==> config.mk <==
export PLATFORM = ihp-sg13g2
export DESIGN_NAME = instr_miss_handler_flat
export DESIGN_NICKNAME = d
export VERILOG_FILES = /design/src/rtl/icache_pkg.sv /design/src/rtl/instr_miss_handler_if.sv /design/src/rtl/block_word_mux.sv /design/src/rtl/instr_miss_handler.sv /design/src/flat_wrapper.sv
export SDC_FILE = /design/constraint.sdc
export NUM_CORES = 1
export LEC_CHECK = 0
export BUFFER_PORTS_ARGS = -buffer_cell sg13g2_buf_1
export CORE_UTILIZATION = 44
export DETAILED_ROUTE_END_ITERATION = 8
export HOLD_SLACK_MARGIN = 0.1
export PLACE_DENSITY = 0.82
export SYNTH_ARGS = -nofsm -noshare
export SYNTH_HDL_FRONTEND = slang
export SYNTH_HIERARCHICAL = 1
export SYNTH_SLANG_ARGS = --single-unit
==> constraint.sdc <==
create_clock -name clk -period 2.9 [get_ports clk]
set_clock_uncertainty 0.2 [all_clocks]
set_input_delay 0.29 -clock clk [delete_from_list [all_inputs] [get_ports clk]]
set_output_delay 0.29 -clock clk [all_outputs]
set_load 0.03 [all_outputs]
==> src/rtl/icache_pkg.sv <==
// Shared instruction-cache widths and miss-sequencer state encoding.
// Used by the miss handler, the memory controller and the cache arrays.
package icache_pkg;

  localparam int ADDR_W   = 16;
  localparam int WORD_W   = 20;
  localparam int NWORDS   = 16;
  localparam int OFFSET_W = 4;
  localparam int INDEX_W  = 4;
  localparam int TAG_W    = ADDR_W - OFFSET_W - INDEX_W;
  localparam int BLOCK_W  = WORD_W * NWORDS;
  localparam int CNT_W    = OFFSET_W + 1;

  localparam logic [1:0] S_IDLE       = 2'd0;
  localparam logic [1:0] S_WAIT_WORD  = 2'd1;
  localparam logic [1:0] S_WAIT_BLOCK = 2'd2;
  localparam logic [1:0] S_FILL       = 2'd3;

endpackage

==> src/rtl/instr_miss_handler_if.sv <==
// Fetch, memory-controller and fill-side signals of the miss handler.
// slave = the handler itself, master = whatever drives it.
interface instr_miss_handler_if
  import icache_pkg::*;
#(
  parameter int ADDR_WIDTH  = ADDR_W,
  parameter int WORD_WIDTH  = WORD_W,
  parameter int INDEX_WIDTH = INDEX_W,
  parameter int BLOCK_WIDTH = BLOCK_W,
  parameter int TAG_WIDTH   = TAG_W,
  parameter int NCNT_WIDTH  = CNT_W
);

  logic                   i_halt;
  logic [ADDR_WIDTH-1:0]  i_fetch_addr;
  logic                   i_fetch_addr_valid;
  logic                   i_tag_hit;
  logic [ADDR_WIDTH-1:0]  o_block_addr;
  logic                   o_block_addr_valid;
  logic [BLOCK_WIDTH-1:0] i_mem_block_data;
  logic [NCNT_WIDTH-1:0]  i_mem_num_words_rcvd;
  logic                   i_mem_data_received;
  logic [WORD_WIDTH-1:0]  o_word;
  logic                   o_word_valid;
  logic                   o_stall;
  logic [TAG_WIDTH-1:0]   o_fill_tag;
  logic [INDEX_WIDTH-1:0] o_fill_index;
  logic [BLOCK_WIDTH-1:0] o_fill_data;
  logic                   o_fill_valid;

  modport slave (
    input  i_halt,
    input  i_fetch_addr,
    input  i_fetch_addr_valid,
    input  i_tag_hit,
    output o_block_addr,
    output o_block_addr_valid,
    input  i_mem_block_data,
    input  i_mem_num_words_rcvd,
    input  i_mem_data_received,
    output o_word,
    output o_word_valid,
    output o_stall,
    output o_fill_tag,
    output o_fill_index,
    output o_fill_data,
    output o_fill_valid
  );

  modport master (
    output i_halt,
    output i_fetch_addr,
    output i_fetch_addr_valid,
    output i_tag_hit,
    input  o_block_addr,
    input  o_block_addr_valid,
    output i_mem_block_data,
    output i_mem_num_words_rcvd,
    output i_mem_data_received,
    input  o_word,
    input  o_word_valid,
    input  o_stall,
    input  o_fill_tag,
    input  o_fill_index,
    input  o_fill_data,
    input  o_fill_valid
  );

endinterface

==> src/rtl/block_word_mux.sv <==
// Selects one instruction word out of an assembled cache block.
module block_word_mux #(
  parameter int WORD_WIDTH = 20,
  parameter int NUM_WORDS  = 16,
  parameter int OFF_W      = 4
) (
  input  logic [WORD_WIDTH*NUM_WORDS-1:0] block_i,
  input  logic [OFF_W-1:0]                off_i,
  output logic [WORD_WIDTH-1:0]           word_o
);

  always_comb begin
    word_o = '0;
    for (int k = 0; k < NUM_WORDS; k++) begin
      if (off_i == OFF_W'(k)) begin
        word_o = block_i[k*WORD_WIDTH +: WORD_WIDTH];
      end
    end
  end

endmodule

==> src/rtl/instr_miss_handler.sv <==
// I-cache miss sequencer: block request, early-restart word
// forwarding and a single-cycle fill write once the block is in.
module instr_miss_handler
  import icache_pkg::*;
#(
  parameter int ADDR_WIDTH        = ADDR_W,
  parameter int WORD_WIDTH        = WORD_W,
  parameter int NUM_WORDS_P_BLOCK = NWORDS,
  parameter int INDEX_WIDTH       = INDEX_W,
  parameter int BLOCK_WIDTH       = BLOCK_W
) (
  input logic                clk,
  input logic                arst_n,
  instr_miss_handler_if.slave bus
);

  localparam int OFF_W = $clog2(NUM_WORDS_P_BLOCK);
  localparam int TAGW  = ADDR_WIDTH - OFF_W - INDEX_WIDTH;

  logic [1:0]             state_q, state_d;
  logic [ADDR_WIDTH-1:0]  miss_addr_q, miss_addr_d;
  logic [WORD_WIDTH-1:0]  word_q, word_d;
  logic                   word_valid_q, word_valid_d;
  logic [BLOCK_WIDTH-1:0] fill_data_q, fill_data_d;

  logic [OFF_W-1:0]      off;
  logic [OFF_W:0]        off_ext;
  logic [WORD_WIDTH-1:0] sel_word;
  logic                  word_rdy;
  logic                  miss;
  logic                  blk_done;
  logic                  req_out;

  assign off      = miss_addr_q[OFF_W-1:0];
  assign off_ext  = {1'b0, off};
  assign word_rdy = bus.i_mem_num_words_rcvd > off_ext;
  assign miss     = bus.i_fetch_addr_valid & ~bus.i_tag_hit;
  assign blk_done = bus.i_mem_data_received;

  block_word_mux #(
    .WORD_WIDTH (WORD_WIDTH),
    .NUM_WORDS  (NUM_WORDS_P_BLOCK),
    .OFF_W      (OFF_W)
  ) u_mux (
    .block_i (bus.i_mem_block_data),
    .off_i   (off),
    .word_o  (sel_word)
  );

  always_comb begin
    state_d      = state_q;
    miss_addr_d  = miss_addr_q;
    word_d       = word_q;
    word_valid_d = 1'b0;
    fill_data_d  = fill_data_q;
    unique case (state_q)
      S_IDLE: begin
        if (miss) begin
          miss_addr_d = bus.i_fetch_addr;
          state_d     = S_WAIT_WORD;
        end
      end
      S_WAIT_WORD: begin
        // block completion implies the missed word is present too
        if (word_rdy | blk_done) begin
          word_d       = sel_word;
          word_valid_d = 1'b1;
          state_d      = blk_done ? S_FILL : S_WAIT_BLOCK;
        end
        if (blk_done) begin
          fill_data_d = bus.i_mem_block_data;
        end
      end
      S_WAIT_BLOCK: begin
        if (blk_done) begin
          fill_data_d = bus.i_mem_block_data;
          state_d     = S_FILL;
        end
      end
      S_FILL: begin
        state_d = S_IDLE;
      end
      default: begin
        state_d = S_IDLE;
      end
    endcase
  end

  always_ff @(posedge clk) begin
    if (!arst_n) begin
      state_q      <= S_IDLE;
      miss_addr_q  <= '0;
      word_q       <= '0;
      word_valid_q <= 1'b0;
      fill_data_q  <= '0;
    end else if (!bus.i_halt) begin
      state_q      <= state_d;
      miss_addr_q  <= miss_addr_d;
      word_q       <= word_d;
      word_valid_q <= word_valid_d;
      fill_data_q  <= fill_data_d;
    end
  end

  assign req_out = (state_q == S_WAIT_WORD) |
                   (state_q == S_WAIT_BLOCK);

  assign bus.o_block_addr_valid = req_out;
  assign bus.o_block_addr =
    req_out ? {miss_addr_q[ADDR_WIDTH-1:OFF_W], {OFF_W{1'b0}}}
            : '0;
  assign bus.o_stall = state_q != S_IDLE;

  // halted pulses stay latched and fire once halt drops
  assign bus.o_word_valid = word_valid_q & ~bus.i_halt;
  assign bus.o_word       = word_q;
  assign bus.o_fill_valid = (state_q == S_FILL) & ~bus.i_halt;
  assign bus.o_fill_data  = fill_data_q;
  assign bus.o_fill_tag   = miss_addr_q[ADDR_WIDTH-1 -: TAGW];
  assign bus.o_fill_index = miss_addr_q[OFF_W +: INDEX_WIDTH];

endmodule

==> src/flat_wrapper.sv <==
// flat-port wrapper written by rule: the top's interface ports become plain ports
module instr_miss_handler_flat import icache_pkg::*;
#(
  parameter int ADDR_WIDTH        = ADDR_W,
  parameter int WORD_WIDTH        = WORD_W,
  parameter int NUM_WORDS_P_BLOCK = NWORDS,
  parameter int INDEX_WIDTH       = INDEX_W,
  parameter int BLOCK_WIDTH       = BLOCK_W
)
  (clk, arst_n, bus_i_halt, bus_i_fetch_addr, bus_i_fetch_addr_valid, bus_i_tag_hit, bus_o_block_addr, bus_o_block_addr_valid, bus_i_mem_block_data, bus_i_mem_num_words_rcvd, bus_i_mem_data_received, bus_o_word, bus_o_word_valid, bus_o_stall, bus_o_fill_tag, bus_o_fill_index, bus_o_fill_data, bus_o_fill_valid);
  instr_miss_handler_if #(.ADDR_WIDTH(ADDR_WIDTH), .WORD_WIDTH(WORD_WIDTH), .INDEX_WIDTH(INDEX_WIDTH), .BLOCK_WIDTH(BLOCK_WIDTH)) bus_i ();
  input logic clk;
  input logic arst_n;
  input wire logic [$bits(bus_i.i_halt)-1:0] bus_i_halt;
  input wire logic [$bits(bus_i.i_fetch_addr)-1:0] bus_i_fetch_addr;
  input wire logic [$bits(bus_i.i_fetch_addr_valid)-1:0] bus_i_fetch_addr_valid;
  input wire logic [$bits(bus_i.i_tag_hit)-1:0] bus_i_tag_hit;
  output wire logic [$bits(bus_i.o_block_addr)-1:0] bus_o_block_addr;
  output wire logic [$bits(bus_i.o_block_addr_valid)-1:0] bus_o_block_addr_valid;
  input wire logic [$bits(bus_i.i_mem_block_data)-1:0] bus_i_mem_block_data;
  input wire logic [$bits(bus_i.i_mem_num_words_rcvd)-1:0] bus_i_mem_num_words_rcvd;
  input wire logic [$bits(bus_i.i_mem_data_received)-1:0] bus_i_mem_data_received;
  output wire logic [$bits(bus_i.o_word)-1:0] bus_o_word;
  output wire logic [$bits(bus_i.o_word_valid)-1:0] bus_o_word_valid;
  output wire logic [$bits(bus_i.o_stall)-1:0] bus_o_stall;
  output wire logic [$bits(bus_i.o_fill_tag)-1:0] bus_o_fill_tag;
  output wire logic [$bits(bus_i.o_fill_index)-1:0] bus_o_fill_index;
  output wire logic [$bits(bus_i.o_fill_data)-1:0] bus_o_fill_data;
  output wire logic [$bits(bus_i.o_fill_valid)-1:0] bus_o_fill_valid;
  assign bus_i.i_halt = bus_i_halt;
  assign bus_i.i_fetch_addr = bus_i_fetch_addr;
  assign bus_i.i_fetch_addr_valid = bus_i_fetch_addr_valid;
  assign bus_i.i_tag_hit = bus_i_tag_hit;
  assign bus_o_block_addr = bus_i.o_block_addr;
  assign bus_o_block_addr_valid = bus_i.o_block_addr_valid;
  assign bus_i.i_mem_block_data = bus_i_mem_block_data;
  assign bus_i.i_mem_num_words_rcvd = bus_i_mem_num_words_rcvd;
  assign bus_i.i_mem_data_received = bus_i_mem_data_received;
  assign bus_o_word = bus_i.o_word;
  assign bus_o_word_valid = bus_i.o_word_valid;
  assign bus_o_stall = bus_i.o_stall;
  assign bus_o_fill_tag = bus_i.o_fill_tag;
  assign bus_o_fill_index = bus_i.o_fill_index;
  assign bus_o_fill_data = bus_i.o_fill_data;
  assign bus_o_fill_valid = bus_i.o_fill_valid;
  instr_miss_handler #(.ADDR_WIDTH(ADDR_WIDTH), .WORD_WIDTH(WORD_WIDTH), .NUM_WORDS_P_BLOCK(NUM_WORDS_P_BLOCK), .INDEX_WIDTH(INDEX_WIDTH), .BLOCK_WIDTH(BLOCK_WIDTH)) u_core (.clk(clk), .arst_n(arst_n), .bus(bus_i));
endmodule
==> results.md, run 1 <==
* Status: finished, final reports clean
* GRT Total Usage at 18.2%
* DRT iter0 DRCs at 2673
* Dpl cells at 3164
* # H-tree levels at 3
* Pleak at 2180 nW
* Critical Path Sink Type: flip-flop
* Global route overflow at 0
* Final Hold Viols at 0
* Root Buffer: buf_16
* Power density over the cells at 255 nW/um2
* Final ANT Viol Nets at 0
* Worst-Skew Late Latency at 0.28 ns
* Worst Hold Path Cells at 2
* Core Box Area at 78500 um2
* Ys flop type: dfrbpq_1
* Final Critical Period at 2.33 ns
* Io pins at 719
* Vias at 23000
* Post-CTS Repair Setup Buffers at 0
* Yosys cell types at 39
* Max Slew Vio Count at 0
* Vias per inst at 6.47
* Post-DP HPWL at 105000 um
* RR Endpoint: u_core/bus.o_fill_data[279]
* Fillers at 3739
* Mapped Cells at 2028
* Global-route wire length before repair at 196000 um
* Seq/Total Area, Yosys at 50.5%
* Ratio of cells with drive above 1 in the final layout at 2.50%
* Reg-to-reg setup timing slack at 0.57 ns
* Reg2reg path depth at 8
* Starting Density at 44.3%
* #FFs+latches synth at 359
* N_diodes at 0
* Hold Path Sink: u_core/bus.o_fill_data[293]
* VDD IR max at 4.60 mV
* Number of global-route vias before repair at 21300
* Port Buffers at 714
* Data required time of the worst path at 2.83 ns
* Crit Path Class: reg2reg
* Avg Cell Area, Syn at 17.2 um2
* Routability-driven placement congestion ratio at 0.646
* Total die area at 100000 um2
* Most common cell after layout, fill and taps aside: buf_1
* Post-CTS Hold Fix Bufs at 338
* DRT Pass-1 Iters at 5
* Critical Path Start Type: flip-flop
* Hold_sp: u_core/bus.o_fill_data[293]
* Die W at 316 um
* Clock sinks at 359
* Cell internal pwr at 10.3 mW
* Net Switching at 2.36 mW
* Fin area at 49600 um2
* Yosys Warn Count at 5
* Crit share post-route at 80.4%
* Initial antenna violation count at 0
* Most frequent cells in the layout: buf_1, dfrbpq_1, tiehi
* TritonCTS buffer count at 54
* Tap Count at 0
* CP Max Fanout at 8
* Setup TNS Final at 0 ns
* RSZ-0062 raised after global routing: no
* Finish-stage setup viols at 0
* Place WS at 0.570 ns
* Clock buffer depth at 3
* Post_cts resized at 0
* Non-Filler Instances at 3560
* DRC at 0
* Max cap viols at 0
* Wire per inst at 40.6 um
* Fmax achieved at 429 MHz
* Sw Share at 18.6%
* Die Y at 316 um
* Routed WL at 145000 um
* Critical path arrival at 2.26 ns
* Max_slew headroom at 81.1%
* Slew @ Worst Pin at 0.474 ns
* FF-to-FF Start: u_core/state_q[1]
* Largest net degree at the start of global routing at 9
* Max-fanout violation count at 0
* Clk slew on worst S/H paths at 0.03 ns
* CTS tree: done
* Num rows at 74
* Logic pwr share at 10.5%
* Min-delay worst type: reg2reg
* Cell Area, Synth at 34800 um2
* Final setup margin at 0.569 ns
* Clk pwr share at 35.1%
* Area Overhead vs Synth at 42.5%
* Placed cell area at 41500 um2
* Reg power frac at 54.5%
* Nets at 3905
## synthesized netlist by cell type, types with 2 or more instances
master      n  share of area, %
a21oi_1   339               8.8
nor2_2      3             0.094
nor2b_2     6              0.22
a21o_1     11              0.40
nand3_1    20              0.52
nor2b_1    15              0.39
nand2b_1  341               8.9
inv_1      21              0.33
buf_16      2              0.26
buf_8      90               6.1
o21ai_1    26              0.68
nor2_1     20              0.42
mux4_1      7              0.77
dfrbpq_1  359                51
a22oi_1    91               2.8
a221oi_1   25               1.0
or4_1       2             0.083
buf_2      18              0.47
or2_1       4              0.10
and4_1      3              0.13
nand4_1    15              0.47
buf_4      14              0.58
buf_1      60               1.3
mux2_1     89               4.6
and2_1     86               2.2
nand2_1   343               7.1
nor3_2      2             0.094
and3_1      2             0.073
nor3_1      4              0.10
## routing by layer
metal	GRT usage [%]	up-vias	wire (um)
Metal1	-	9848	-
Metal2	45.4	10900	66200
Metal3	25.3	2147	57000
Metal4	4.27	105	20200
Metal5	0.253	-	1170
## critical path, stage by stage (launching register included)
cell and delay, ns:
dfrbpq_1 0.26, xor2_1 0.32, nor2b_2 0.50, buf_8 0.19
buf_1 0.09, buf_1 0.18, buf_1 0.21, nand2_1 0.10
a21oi_1 0.13
## cells by family (layout without fill, tap and decap cells)
family,after synthesis,in the layout,synth area share (%)
XOR/XNOR,1,1,0.0417
AO/OA/AOI/OAI,492,492,13.8
multiplexers,97,97,5.46
other,2,363,0.0417
flip-flops,359,359,50.5
AND/OR/NAND/NOR,871,871,21.1
buffers and inverters,206,1377,9.02
## area by class of cell
type	count	area, um2	area share (%)
Clock inverter	1	5.44	0.0110
Inverter	22	125	0.252
Multi-Input combinational cell	1461	14100	28.4
Tie cell	363	2630	5.31
Clock buffer	57	2590	5.21
Timing Repair Buffer	1297	12600	25.4
Sequential cell	359	17600	35.4
## how the worst max path moves through the flow
stage	slack [ns]	start	depth (start not counted)	end
floorplan	1.47	u_core/miss_addr_q[1]	9	u_core/bus.o_word[9]
global placement	0.59	u_core/miss_addr_q[0]	10	u_core/bus.o_word[10]
detailed placement	0.57	u_core/miss_addr_q[0]	10	u_core/bus.o_word[10]
CTS	0.54	u_core/miss_addr_q[0]	10	u_core/bus.o_word[10]
global route	0.37	u_core/miss_addr_q[0]	10	u_core/bus.o_word[10]
finish	0.57	u_core/state_q[1]	8	u_core/bus.o_fill_data[279]
## state kept, by name, summed over array words and instances, names as in the netlist
register                cells
u_core/bus.o_fill_data    320
u_core/miss_addr_q         16
u_core/bus.o_word          20
u_core/word_valid_q         1
u_core/state_q              2
## through the flow
stage,utilization (%),total power [mW],hold WS (ns)
after global routing,63.2,12.9,0.110
after CTS,63.2,12.5,0.102
final,63.2,12.6,0.103
after global placement,52.8,7.89,0.0881
after floorplan,-,7.50,0.0748
after detailed placement,52.8,7.89,0.0947
## power groups by stage
stage               Clock [mW]  Combinational [mW]  Sequential [mW]
finish                    4.43                1.32             6.88
global route              4.59                1.39             6.88
CTS                       4.38                1.25             6.88
detailed placement           0               0.964             6.93
global placement             0               0.960             6.93
floorplan                    0               0.505             7.00
Power figures use the tool's default switching activity.
==> run 2: changes to the inputs <==
- clock period: 2.9 -> 2.2 ns (I/O delays scaled with it)
==> run 2 against run 1 <==
Compared with the run above: utilization rose by 0.42 points; final cell count rose by 0.73%; non-clock buffer count rose by 26; critical path depth did not move; power rose by 32%; global-route usage rose by 0.092 points; first-iteration DRC count rose by 4.3%; setup slack got worse by 0.46 ns; combinational power rose by 34%; die area did not move; flip-flop and latch count did not move; sequential share of layout area fell by 0.23 points; critical path type is now in2reg; largest cell class unchanged.
==> results.md, run 2 (synthesized netlist as in run 1, its figures left out) <==
* Status: finished, final reports clean (unchanged)
* # H-tree levels at 3 (unchanged)
* Max-fanout violation count at 0 (unchanged)
* Clk pwr share at 35.1% (about the same)
* Hold_sp: u_core/bus.o_fill_data[10] (was u_core/bus.o_fill_data[293])
* Ratio of cells with drive above 1 in the final layout at 2.84% (was 2.50%)
* Routed WL at 145000 um (about the same)
* Reg-to-reg setup timing slack at 0.23 ns (was 0.57 ns)
* Post-CTS Repair Setup Buffers at 0 (unchanged)
* Power density over the cells at 334 nW/um2 (was 255 nW/um2)
* WL Metal3 at 56800 um (was 57000 um)
* Finish-stage setup viols at 0 (unchanged)
* Io pins at 719 (unchanged)
* Cell family with most CP delay: buffers and inverters (unchanged)
* Largest net degree at the start of global routing at 9 (unchanged)
* Most frequent cells in the layout: buf_1, dfrbpq_1, tiehi (unchanged)
* Max reg flops at 320 (unchanged)
* Final Core Density at 63.6% (was 63.2%)
* Crit Path Class: in2reg (was reg2reg)
* Total die area at 100000 um2 (unchanged)
* Area Overhead vs Synth at 43.4% (was 42.5%)
* Root Buffer: buf_16 (unchanged)
* TritonCTS buffer count at 54 (unchanged)
* Worst Hold Path Cells at 2 (unchanged)
* Wire per inst at 40.5 um (was 40.6 um)
* DRC at 0 (unchanged)
* Clk slew on worst S/H paths at 0.03 ns (about the same)
* Initial antenna violation count at 0 (unchanged)
* Num rows at 74 (unchanged)
* Clock sinks at 359 (unchanged)
* Final Hold Viols at 0 (unchanged)
* FF-to-FF Start: u_core/miss_addr_q[0] (was u_core/state_q[1])
* Tap Count at 0 (unchanged)
* Post_cts resized at 0 (unchanged)
* Vias at 23000 (about the same)
* Post-CTS Hold Fix Bufs at 342 (was 338)
* VDD IR max at 9.60 mV (was 4.60 mV)
* DRT Pass-1 Iters at 5 (unchanged)
* Die Y at 316 um (unchanged)
* Reg2reg path depth at 9 (was 8)
* Max_slew headroom at 81.7% (was 81.1%)
* Fmax achieved at 477 MHz
* Area of the multi-input gates at 14100 um2 (unchanged)
* Nets at 3931 (was 3905)
* Critical Path Sink Type: flip-flop (unchanged)
* Pleak at 2160 nW (was 2180 nW)
* Net Switching at 3.14 mW (was 2.36 mW)
* RSZ-0062 raised after global routing: no (unchanged)
* Sw Share at 18.8% (was 18.6%)
* RR Endpoint: u_core/bus.o_word[18] (was u_core/bus.o_fill_data[279])
* Worst path bufs/invs at 4 (unchanged)
* Reg area at 17600 um2 (unchanged)
* Hold Path Sink: u_core/bus.o_fill_data[10] (was u_core/bus.o_fill_data[293])
* Core Box Area at 78500 um2 (unchanged)
* Global route overflow at 0 (unchanged)
* Slew @ Worst Pin at 0.459 ns (was 0.474 ns)
* Vias per inst at 6.41 (was 6.47)
* Crit-path max cell delay at 0.36 ns (was 0.50 ns)
* Critical path arrival at 2.05 ns (was 2.26 ns)
* Final ANT Viol Nets at 0 (unchanged)
* Clock buffer depth at 3 (unchanged)
* Routability-driven placement congestion ratio at 0.643 (was 0.646)
* N_diodes at 0 (unchanged)
* Most common cell after layout, fill and taps aside: buf_1 (unchanged)
* Reg power frac at 54.3% (was 54.5%)
* Min-delay worst type: reg2reg (unchanged)
* Port Buffers at 714 (unchanged)
* CP Max Fanout at 8 (unchanged)
* Cell internal pwr at 13.6 mW (was 10.3 mW)
* Die W at 316 um (unchanged)
* Final Critical Period at 2.10 ns
* Number of global-route vias before repair at 21300 (about the same)
* Logic pwr share at 10.6% (was 10.5%)
* Wl on Metal2 at 66300 um (was 66200 um)
* Slowest-stage cell, CP: dlygate4sd3_1 (was nor2b_2)
* Critical Path Start Type: primary input (was flip-flop)
* Crit path cell chain: dlygate4sd3_1, buf_1, nor4_1, nand2_1, buf_1, mux2_1, and2_1, dlygate4sd3_1 (was xor2_1, nor2b_2, buf_8, buf_1, buf_1, buf_1, nand2_1, a21oi_1)
* Data required time of the worst path at 2.16 ns (was 2.83 ns)
* Setup TNS Final at 0 ns (unchanged)
* CTS tree: done (unchanged)
* GRT Total Usage at 18.3% (was 18.2%)
* Post-DP HPWL at 107000 um (was 105000 um)
* Worst-Skew Late Latency at 0.28 ns (about the same)
* Max cap viols at 0 (unchanged)
* Fillers at 3766 (was 3739)
* Metal4 Routed Length at 20300 um (was 20200 um)
* Global-route wire length before repair at 196000 um (about the same)
* Crit share post-route at 95.2%
* Starting Density at 44.3% (unchanged)
* Max Slew Vio Count at 0 (unchanged)
* DRT iter0 DRCs at 2789 (was 2673)
-- run 2: layer usage --
layer   GRT usage [%]  up-vias  part of all wire (%)
Metal1              -     9903                     -
Metal2           44.7    10800                    46
Metal3           25.5     2107                    39
Metal4           4.73      154                    14
Metal5          0.579        -                   1.3
-- run 2: worst max path at each step --
stage	depth (start not counted)	slack, ns	end	startpoint
finish	8	0.10	u_core/miss_addr_q[13]	bus_i_halt
global route	8	0.06	u_core/miss_addr_q[13]	bus_i_halt
CTS	8	0.18	u_core/miss_addr_q[13]	bus_i_halt
detailed placement	9	0.29	u_core/bus.o_word[18]	u_core/miss_addr_q[0]
global placement	9	0.40	u_core/bus.o_word[4]	u_core/miss_addr_q[0]
floorplan	9	0.77	u_core/bus.o_word[9]	u_core/miss_addr_q[1]
-- run 2: power by group through the flow --
stage / clock network, mW / logic (mW) / registers, mW
floorplan: 0 / 0.666 / 9.22
global placement: 0 / 1.29 / 9.13
detailed placement: 0 / 1.30 / 9.14
CTS: 5.78 / 1.68 / 9.06
global route: 6.08 / 1.86 / 9.07
finish: 5.86 / 1.77 / 9.07
-- run 2: cell type report --
type	instances	area share [%]
sequential	359	35.2
timing repair buffer	1323	25.9
multi-input combinational	1461	28.2
inverter	22	0.251
clock buffer	57	5.18
clock inverter	1	0.0109
tie	363	5.28
-- run 2: metrics by stage --
stage | worst slack (ns) | total power, mW | cell area (um2) | hold WS [ns] | std cells
2_1_floorplan | 0.772 | 9.89 | 37400 | 0.0748 | 2389
3_3_place_gp | 0.403 | 10.4 | 41700 | 0.0879 | 3184
3_5_place_dp | 0.289 | 10.4 | 41800 | 0.0934 | 3186
4_1_cts | 0.180 | 16.5 | 49900 | 0.101 | 3586
5_1_grt | 0.0576 | 17.0 | 49900 | 0.113 | 3586
6_report | 0.105 | 16.7 | 49900 | 0.102 | 3586
-- run 2: worst register-to-register path, stage delays in order (launching register included) --
cell and delay (ns):
dfrbpq_1 0.20, buf_2 0.14, buf_1 0.24, buf_1 0.27
mux2_1 0.23, a22oi_1 0.11, mux2_1 0.13, nand4_1 0.13
and2_1 0.10, mux2_1 0.11
